[src/rtl/seg7_capture.sv]
// rtl/seg7_capture.sv - debounced seven-segment pattern capture and hex decode
//
// Purpose: samples a seven-segment pattern bus, accepts a pattern once it has
// been stable for STABLE_CYCLES consecutive edges, decodes it to a hex digit
// and presents it on a valid/ready style output with status flags.
//
// Ports:
//   clk           design clock, all state updates on the rising edge
//   rst           synchronous active-high reset
//   ena           capture enable, low holds the block idle
//   seg_in[6:0]   segment pattern {g,f,e,d,c,b,a}, 1 = lit
//   digit_ready   consumer accepts digit_out when high with digit_valid
//   digit_out[3:0] decoded hex value of the last accepted table pattern
//   digit_valid   digit_out holds an unconsumed value
//   blank         last accepted pattern was all segments off
//   bad_pattern   sticky: an accepted pattern matched no table entry
//   overrun       sticky: a digit was overwritten before being consumed
//   change_count[7:0] number of accepted pattern changes, wraps

module seg7_capture #(
  parameter int STABLE_CYCLES = 4
) (
  input  logic       clk,
  input  logic       rst,
  input  logic       ena,
  input  logic [6:0] seg_in,
  input  logic       digit_ready,
  output logic [3:0] digit_out,
  output logic       digit_valid,
  output logic       blank,
  output logic       bad_pattern,
  output logic       overrun,
  output logic [7:0] change_count
);

  localparam logic [1:0] ST_IDLE   = 2'd0;
  localparam logic [1:0] ST_SETTLE = 2'd1;
  localparam logic [1:0] ST_LOCKED = 2'd2;

  // The run counter holds (samples seen - 1), so the acceptance edge is the
  // one where an equal sample arrives with the counter at STABLE_CYCLES-2.
  localparam logic [3:0] LP_HIT = 4'(STABLE_CYCLES - 2);
  localparam logic [3:0] LP_MAX = 4'(STABLE_CYCLES);

  logic [1:0] r_state;
  logic [6:0] r_prev;
  logic [3:0] r_run;
  logic [6:0] r_last;
  logic       r_last_vld;
  logic [3:0] r_digit;
  logic       r_valid;
  logic       r_blank;
  logic       r_bad;
  logic       r_ovr;
  logic [7:0] r_cnt;

  logic       w_same;
  logic       w_hit;
  logic       w_new;
  logic       w_is_digit;
  logic [3:0] w_val;
  logic       w_take_digit;
  logic       w_consume;

  always_comb begin
    w_is_digit = 1'b1;
    w_val      = 4'h0;
    case (seg_in)
      7'h3F: w_val = 4'h0;
      7'h06: w_val = 4'h1;
      7'h5B: w_val = 4'h2;
      7'h4F: w_val = 4'h3;
      7'h66: w_val = 4'h4;
      7'h6D: w_val = 4'h5;
      7'h7D: w_val = 4'h6;
      7'h07: w_val = 4'h7;
      7'h7F: w_val = 4'h8;
      7'h6F: w_val = 4'h9;
      7'h77: w_val = 4'hA;
      7'h7C: w_val = 4'hB;
      7'h39: w_val = 4'hC;
      7'h5E: w_val = 4'hD;
      7'h79: w_val = 4'hE;
      7'h71: w_val = 4'hF;
      default: w_is_digit = 1'b0;
    endcase
  end

  assign w_same = (seg_in == r_prev);
  // The first enabled edge out of IDLE always counts as sample one, so a
  // pattern that sat on the bus while disabled still needs a full run.
  assign w_hit  = ena && (r_state != ST_IDLE) && w_same && (r_run == LP_HIT);
  // r_last_vld separates "nothing accepted yet" from a real 7'h7F (digit 8).
  assign w_new  = w_hit && !(r_last_vld && (seg_in == r_last));
  assign w_take_digit = w_new && w_is_digit;
  assign w_consume    = ena && r_valid && digit_ready;

  always_ff @(posedge clk) begin
    if (rst) begin
      r_state    <= ST_IDLE;
      r_prev     <= 7'h00;
      r_run      <= 4'd0;
      r_last     <= 7'h7F;
      r_last_vld <= 1'b0;
      r_digit    <= 4'h0;
      r_valid    <= 1'b0;
      r_blank    <= 1'b0;
      r_bad      <= 1'b0;
      r_ovr      <= 1'b0;
      r_cnt      <= 8'h00;
    end else begin
      r_prev <= seg_in;

      if (!ena || (r_state == ST_IDLE) || !w_same) begin
        r_run <= 4'd0;
      end else if (r_run != LP_MAX) begin
        r_run <= r_run + 4'd1;
      end

      if (!ena) begin
        r_state <= ST_IDLE;
      end else begin
        case (r_state)
          ST_IDLE:   r_state <= ST_SETTLE;
          ST_SETTLE: if (w_hit) r_state <= ST_LOCKED;
          ST_LOCKED: if (!w_same) r_state <= ST_SETTLE;
          default:   r_state <= ST_IDLE;
        endcase
      end

      if (w_hit) begin
        r_last     <= seg_in;
        r_last_vld <= 1'b1;
      end

      if (w_new) begin
        r_cnt <= r_cnt + 8'd1;
        if (w_is_digit) begin
          r_digit <= w_val;
          r_blank <= 1'b0;
          if (r_valid && !digit_ready) begin
            r_ovr <= 1'b1;
          end
        end else if (seg_in == 7'h00) begin
          r_blank <= 1'b1;
        end else begin
          r_bad   <= 1'b1;
          r_blank <= 1'b0;
        end
      end

      // A fresh digit on the consume edge keeps valid high with the new value.
      if (w_take_digit) begin
        r_valid <= 1'b1;
      end else if (w_consume) begin
        r_valid <= 1'b0;
      end
    end
  end

  assign digit_out    = r_digit;
  assign digit_valid  = r_valid;
  assign blank        = r_blank;
  assign bad_pattern  = r_bad;
  assign overrun      = r_ovr;
  assign change_count = r_cnt;

endmodule
[config.mk]
export PLATFORM = ihp-sg13g2
export DESIGN_NAME = seg7_capture
export DESIGN_NICKNAME = d
export VERILOG_FILES = /design/src/rtl/seg7_capture.sv
export SDC_FILE = /design/constraint.sdc
export NUM_CORES = 1
export LEC_CHECK = 0
export BUFFER_PORTS_ARGS = -buffer_cell sg13g2_buf_1
export CAP_MARGIN = 40
export CORE_UTILIZATION = 45
export CTS_BUF_LIST = sg13g2_buf_16
export DETAILED_ROUTE_END_ITERATION = 8
export PLACE_DENSITY = 0.65
export SKIP_CTS_REPAIR_TIMING = 1
export SLEW_MARGIN = 20
export SYNTH_ARGS = -nofsm -noshare
export SYNTH_HDL_FRONTEND = slang
export SYNTH_SLANG_ARGS = --single-unit
[constraint.sdc]
create_clock -name clk -period 1.55 [get_ports clk]
set_input_delay 0.31 -clock clk [delete_from_list [all_inputs] [get_ports clk]]
set_output_delay 0.31 -clock clk [all_outputs]
set_load 0.03 [all_outputs]
Yosys cells after proc, flatten, opt, wreduce, memory -nomap -nowiden
Index checks and enable logic that the tools add are counted.
{ "op_classes": {"bitwise": 3, "muxes": 9, "n_eq_ne": 24, "n_addsub": 2, "reduce_logical": 26} }
{ "ops": {"columns": ["op", "n"], "rows": [
  ["$eq 7x7->1 const B", 12],
  ["$pmux 4 s15", 1],
  ["$reduce_or 16->1", 1],
  ["$eq 7x3->1 const B", 2],
  ["$eq 7x6->1 const B", 2],
  ["$eq 7x7->1", 2],
  ["$logic_and 1x1->1", 9],
  ["$add 8x1->8 const B", 1],
  ["$logic_not 7->1", 1],
  ["$pmux 2 s3", 1],
  ["$reduce_and 3->1", 2],
  ["$mux 1", 5],
  ["$add 4x1->4 const B", 1],
  ["$eq 4x2->1 const B", 1],
  ["$logic_not 1->1", 4],
  ["$mux 2", 2],
  ["$ne 2x2->1 const B", 2],
  ["$ne 4x3->1 const B", 1],
  ["$reduce_and 2->1", 2],
  ["$reduce_bool 2->1", 2],
  ["$reduce_or 2->1", 2],
  ["$not 1->1", 3],
  ["$eq 2x1->1 const B", 1],
  ["$eq 2x2->1 const B", 1],
  ["2 further kinds", 3]
]} }
{ "totals": {"ff_bits": 37, "elab_cells": 75} }

Logic depth before layout (Yosys ltp)
Gate-level depths: netlist (run 1).
{ "depth": {"word_depth": 7, "ltp_mapped": 9, "mapped_depth_nobuf": 6} }

Least setup slack after synthesis (run 1)
Ideal clock, no wire load.
{ "synth_timing": {"kind": "input to register", "start": "input port seg_in[2]", "end": "register r_cnt[6] (netlist: change_count[6])", "setup_ps": 122, "arrival_time_ps": 1319, "stages": 8, "n_path_buf": 2, "slack_ps": 109, "t_required_ps": 1428, "cell_sequence": "buf_8 > xor2_1 > nor4_2 > and4_1 > buf_2 > nand2_1 > nor4_1 > mux2_1"} }
{ "synth_between": {"elab_chain_cells": 4} }
{ "synth_rtl": {"columns": ["element", "line_no", "source"], "rows": [
  ["start: declaration", "26", "input logic [6:0] seg_in,"],
  ["$eq 7x7->1, on equally long branches", "89, 94", null],
  ["$logic_and 1x1->1, on equally long branches", "92, 94", null],
  ["$logic_and 1x1->1 or $logic_not 1->1 (tied branches)", "92, 94", null],
  ["$logic_and 1x1->1 *", "94", "assign w_new = w_hit && !(r_last_vld && (seg_in == r_last));"],
  ["end signal: assignment", "137", "r_cnt <= r_cnt + 8'd1;"],
  ["end: declaration", "55", "logic [7:0] r_cnt;"]
]} }
Mark *: on every way between the ends. The rest lies on a longest branch, timed or not.
A chain may end at the register's enable or synchronous reset.

Final worst setup path (run 1)
{ "layout_timing": {"start": "input port seg_in[1]", "end": "register r_ovr (netlist: overrun)"} }
{ "layout_between": {"elab_chain_cells": 5} }
{ "layout_rtl": {"columns": ["element", "line_no", "source"], "rows": [
  ["branches (longest 4 deep; another with $reduce_or 16->1)", null, null],
  ["$reduce_and 3->1 (no line) *", null, null],
  ["end signal: assignment", "109", "r_ovr <= 1'b0;"],
  ["end signal: assignment", "142", "r_ovr <= 1'b1;"],
  ["end: declaration", "54", "logic r_ovr;"]
]} }
Every way passes the cells marked *.

==> flow_summary.yaml, run 1 <==
status:
  status: "finished clean"
floorplan:
  taps: 0
  die_area_mm2: 0.01628
  coreArea_mm2: 0.008361
  initial_core_util_pct: 46.16
  rows: 24
  die_h_um: 127.6
  chipWidth_um: 127.6
  ios: 27
clock_tree:
  clk_path_buf_depth: 2
  cts_root_buf: "buf_16"
  clk_latency_ns: 0.16
  cts_buffers: 9
  cts.clk_slew.worst_paths_ns: 0.02
  cts_tree: "done"
  htreeDepth: 3
  clock-sinks: 37
synth:
  synth_cell_type_count: 31
  syn_inst: 235
  seq_area_frac_synth_pct: 46.97
  yosysWarnings: 1
  postSynthAreaPerCell_um2: 16.42
  yosys_register_bits: 37
  syn-cell-area_mm2: 0.003859
drt:
  dr_wl_metal4_um: 157
  routed_wl_um: 6660
  vias_per_cell: 5.344
  drc: 0
  avgRoutedWirePerCell_um: 19.94
  ant_nets: 0
  dr.pass1.iters: 4
  drt-metal2-wl_um: 3539
  via_count: 1785
  wl_metal3_um: 2963
  drt_iter0_markers: 85
place:
  finalWeightedCongestion: 0.4548
  dpl.hpwl_um: 5303
  post_dp_cell_area_mm2: 0.004456
  io_buffers: 26
sta:
  hold_viol: 0
  slew_viol_final: 0
  skew_ns: 0.003318
  max_slew_margin_pct: 91.95
  whs_ns: 0.2934
  drv_fanout: 0
  tightestPinTransition_ns: 0.2019
  rsz0062_at_grt: "no"
  fin_crit_sh_pct: 90.11
  finalSetupViolations: 0
  min_period_ns: 1.397
  fmax_mhz: 715.9
final_layout:
  fillers: 462
  syn2layout_area_growth_pct: 26.75
  nets: 344
  diodes: 0
  layout-drive-gt1-share_pct: 5.090
  fin_area_mm2: 0.004892
setup_path:
  setup.worst_path.class: "in -> reg"
  end_kind: "flip-flop"
  required_ns: 1.58
  crit_arrival_ns: 1.42
  crit_fanout: 8
  worst_setup_path_start_kind: "input port"
global_routing:
  overflow: 0
  track_usage_pct: 5.995
  antenna_found_initial: 0
  grt_max_degree: 9
  grt_pass1_vias: 1805
  grt_pass1_wl_um: 10560
power:
  p_per_area_mw_per_mm2: 525.3
  p_leak_uw: 0.2413
  fin_total_pwr_uw: 2570
  vdd_ir_drop_max_mv: 10.13
run:
  maxCapViolCount: 0
hold_path:
  hp-class: "reg -> reg"
[worst max-delay path: stages]
cell and delay [ns]:
buf_1 0.07, buf_1 0.17, buf_2 0.13, xnor2_1 0.06, nand4_1 0.07, buf_1 0.12, nand2_1 0.11, buf_1 0.11
or4_1 0.19, a21oi_1 0.08
[stage by stage]
stage          setup TNS (ns)  setup WS, ns  utilization (%)  instances
2_1_floorplan               0        0.1094                -        271
3_3_place_gp         -0.09232      -0.03142            53.30        322
3_5_place_dp          -0.1137      -0.02647            53.30        322
4_1_cts                     0       0.09019            58.38        334
5_1_grt                     0       0.05239            58.51        334
6_report                    0        0.1532            58.51        334
[registers in the layout, summed over array words and instances (netlist names)]
name / cells
bad_pattern: 1
blank: 1
change_count: 8
digit_out: 4
digit_valid: 1
overrun: 1
r_last: 7
r_last_vld: 1
r_prev: 7
r_run: 4
r_state: 2
[where the power goes]
part / switching (uW) / total (uW) / internal [uW]
Clock: 321 / 1170 / 847
Combinational: 73.2 / 120 / 46.6
Sequential: 2.94 / 1280 / 1280
[cells in the final DEF, fill, tap and decap left out, drive strengths merged, types with 3 or more instances in the layout]
| cell | count |
|---|---|
| xor2 | 16 |
| nor2 | 22 |
| a21oi | 10 |
| nor2b | 16 |
| xnor2 | 4 |
| dfrbpq | 37 |
| o21ai | 9 |
| inv | 12 |
| and2 | 5 |
| nand2b | 6 |
| nand4 | 9 |
| nand2 | 13 |
| nand3b | 3 |
| nand3 | 10 |
| nor3 | 5 |
| tiehi | 37 |
| mux2 | 13 |
| nor4 | 8 |
| buf | 76 |
| or2 | 10 |
[synth_stat cells]
cell type | count | share of area [%]
dfrbpq_1 | 37 | 47
nor2_1 | 22 | 4.1
nor2b_1 | 16 | 3.8
xor2_1 | 16 | 6.0
mux2_1 | 13 | 6.1
nand2_1 | 13 | 2.4
a21oi_1 | 10 | 2.4
buf_1 | 10 | 1.9
nand3_1 | 10 | 2.4
or2_1 | 10 | 2.4
inv_1 | 9 | 1.3
nand4_1 | 9 | 2.5
o21ai_1 | 9 | 2.1
nor4_1 | 7 | 2.0
nand2b_1 | 6 | 1.4
and2_1 | 5 | 1.2
nor3_1 | 5 | 1.2
xnor2_1 | 4 | 1.5
buf_2 | 3 | 0.71
nand3b_1 | 3 | 0.99
a21o_1 | 2 | 0.66
a221oi_1 | 2 | 0.75
a22oi_1 | 2 | 0.56
and3_1 | 2 | 0.66
buf_8 | 2 | 1.2
or3_1 | 2 | 0.66
or4_1 | 2 | 0.75
and4_1 | 1 | 0.38
buf_4 | 1 | 0.38
nor4_2 | 1 | 0.56
tiehi | 1 | 0.19
[per-layer routing]
| layer | GRT usage, % | part of all wire (%) | up-vias |
|---|---|---|---|
| Metal5 | 0 | 0 | - |
| Metal4 | 0 | 2.4 | 0 |
| Metal3 | 9.813 | 44 | 28 |
| Metal2 | 14.72 | 53 | 763 |
| Metal1 | - | - | 994 |
[area by class of cell]
type | count | area (um^2) | share of cell area [%]
repair buffers | 67 | 497.1 | 10.16
clock buffers | 9 | 408.2 | 8.346
multi-input cells | 172 | 1840 | 37.61
flip-flops and latches | 37 | 1813 | 37.06
inverters | 9 | 48.99 | 1.001
tie cells | 37 | 268.5 | 5.490
clock inverters | 3 | 16.33 | 0.3338
[worst paths after layout]
check | start | to | slack [ns] | cells past startpoint
worst min register to register | bad_pattern$_SDFFE_PP0P_ | bad_pattern$_SDFFE_PP0P_ | 0.29 | 2
worst max-delay path | seg_in[1] | overrun$_SDFFE_PP0P_ | 0.15 | 10
worst min-delay path | bad_pattern$_SDFFE_PP0P_ | bad_pattern$_SDFFE_PP0P_ | 0.29 | 2
worst max register to register | r_run[1]$_SDFFE_PP0P_ | digit_out[2]$_SDFFE_PP0P_ | 0.18 | 6
[cell families after synthesis]
logic type / after synthesis / share of synthesized area, %
flip-flops: 37 / 46.97
buffers and inverters: 25 / 5.454
XOR/XNOR: 20 / 7.522
AO/OA/AOI/OAI: 25 / 6.439
other: 1 / 0.1881
multiplexers: 13 / 6.112
AND/OR/NAND/NOR: 114 / 27.32
Power figures use the tool's default switching activity.
==> run 2: changes to the inputs <==
- CAP_MARGIN: 40 -> 10
- clock period: 1.55 -> 1.6 ns (I/O delays scaled with it)
==> run 2 against run 1 <==
  * Clock-buffer cell count unchanged
  * Non-clock buffer count shrank 6
  * Highest routed layer unchanged
  * Wire length shrank 6.6%
  * Register-to-register slack gained 0.04 ns
  * Global-route usage is 0.31 points lower
  * Sequential power decreased by 3%
  * Die area unchanged
  * Sequential cell count is the same
  * Power shrank 3.3%
  * Critical endpoint is now change_count[4]$_SDFFE_PP0P_
  * Design area is 0.82% lower
  * Via count shrank 1.2%
  * Combinational power down 5%
==> flow_summary.yaml, run 2 (same netlist as run 1, synthesis figures left out) <==
sta:
  skew_ns: 0.007844
  fmax_mhz: 697.3
  finalSetupViolations: 0
  setup_tns_ns: 0
  max_slew_margin_pct: 90.63
  tightestPinTransition_ns: 0.2350
  slew_viol_final: 0
  fin_crit_sh_pct: 89.63
  drv_fanout: 0
  hold_viol: 0
  rsz0062_at_grt: "no"
  min_period_ns: 1.434
setup_path:
  cp_cell_sequence: "buf_1 -> xor2_1 -> nor4_2 -> and4_1 -> buf_1 -> nand3_1 -> or3_1 -> a21oi_1"
  critical_path_buf_inv_count: 2
  crit_fanout: 5
  setup.worst_path.class: "in -> reg"
  crit_arrival_ns: 1.46
  crit_top_cell: "buf_1"
  crit_slowest_cell: "and4_1"
  slowest_delay_ns: 0.24
  end_kind: "flip-flop"
  cpLargestDelayFamily: "simple AND/OR/NAND/NOR gates"
  worst_setup_path_start_kind: "input port"
  required_ns: 1.63
clock_tree:
  htreeDepth: 3
  clk_path_buf_depth: 2
  cts_tree: "done"
  clock-sinks: 37
  cts_buffers: 9
  cts.clk_slew.worst_paths_ns: 0.02
  clk_latency_ns: 0.17
  cts_root_buf: "buf_16"
place:
  finalWeightedCongestion: 0.4538
  place_inst: 316
  dpl.hpwl_um: 5007
  io_buffers: 26
floorplan:
  ios: 27
  coreArea_mm2: 0.008361
  initial_core_util_pct: 46.16
  taps: 0
  die_area_mm2: 0.01628
  chipWidth_um: 127.6
  rows: 24
  die_h_um: 127.6
final_layout:
  diodes: 0
  final_common_cell: "buf_1"
  largest_register_ffs: 8
  layout-drive-gt1-share_pct: 4.878
  area.sequential_mm2: 0.001813
  syn2layout_area_growth_pct: 25.72
  nets: 338
  stdcell_count: 328
  multi_input_area_mm2: 0.001829
  fillers: 474
  layout_common_cells: "buf_1 (55), dfrbpq_1 (37), tiehi (37)"
drt:
  dr.pass1.iters: 4
  avgRoutedWirePerCell_um: 18.97
  via_count: 1764
  drc: 0
  vias_per_cell: 5.378
  ant_nets: 0
  routed_wl_um: 6223
  drt_iter0_markers: 57
run:
  maxCapViolCount: 0
global_routing:
  overflow: 0
  track_usage_pct: 5.689
  grt_max_degree: 9
  grt_pass1_vias: 1785
  grt_pass1_wl_um: 10090
  antenna_found_initial: 0
power:
  fin_total_pwr_uw: 2484
  p_leak_uw: 0.2419
  p_per_area_mw_per_mm2: 512.0
  vdd_ir_drop_max_mv: 3.912
hold_path:
  hp-class: "reg -> reg"
status:
  status: "finished clean"
-- run 2: stage by stage --
step / cell area (um^2) / setup WS [ns] / hold slack, ns / util (%)
floorplan: 4121 / 0.1494 / 0.2708 / -
global placement: 4427 / 0.04466 / 0.2807 / 52.95
detailed placement: 4427 / -0.03076 / 0.2856 / 52.95
CTS: 4852 / 0.1413 / 0.2992 / 58.03
global route: 4852 / 0.08553 / 0.3095 / 58.03
finish: 4852 / 0.1659 / 0.2926 / 58.03
-- run 2: worst paths after layout --
| kind | slack [ns] | cells after the start | start | end |
|---|---|---|---|---|
| max | 0.17 | 8 | seg_in[6] | change_count[4]$_SDFFE_PP0P_ |
| min | 0.29 | 2 | bad_pattern$_SDFFE_PP0P_ | bad_pattern$_SDFFE_PP0P_ |
| max reg2reg | 0.22 | 7 | r_run[0]$_SDFFE_PP0P_ | change_count[4]$_SDFFE_PP0P_ |
| min reg2reg | 0.29 | 2 | bad_pattern$_SDFFE_PP0P_ | bad_pattern$_SDFFE_PP0P_ |
-- run 2: area by class of cell --
type | instances | share of cell area (%)
multi-input combinational | 172 | 37.70
sequential | 37 | 37.36
timing repair buffer | 61 | 9.648
clock buffer | 9 | 8.414
tie | 37 | 5.535
inverter | 9 | 1.010
clock inverter | 3 | 0.3366
-- run 2: per-layer routing --
| metal | track usage (%) | share of wire [%] | routed length, um |
|---|---|---|---|
| Metal2 | 14.37 | 54 | 3343 |
| Metal3 | 9.010 | 44 | 2741 |
| Metal4 | 0 | 2.2 | 138 |
| Metal5 | 0 | 0 | 0 |
-- run 2: worst min-delay path, delay by kind of cell, from the launching register on --
family,cells,cell delay [ns]
flops,1,0.17
buf+inv,1,0.04
compound gates,1,0.05
-- run 2: power by group --
part	switching, uW	internal (uW)
clock	308	820
combinational	67.8	46.1
sequential	2.78	1240
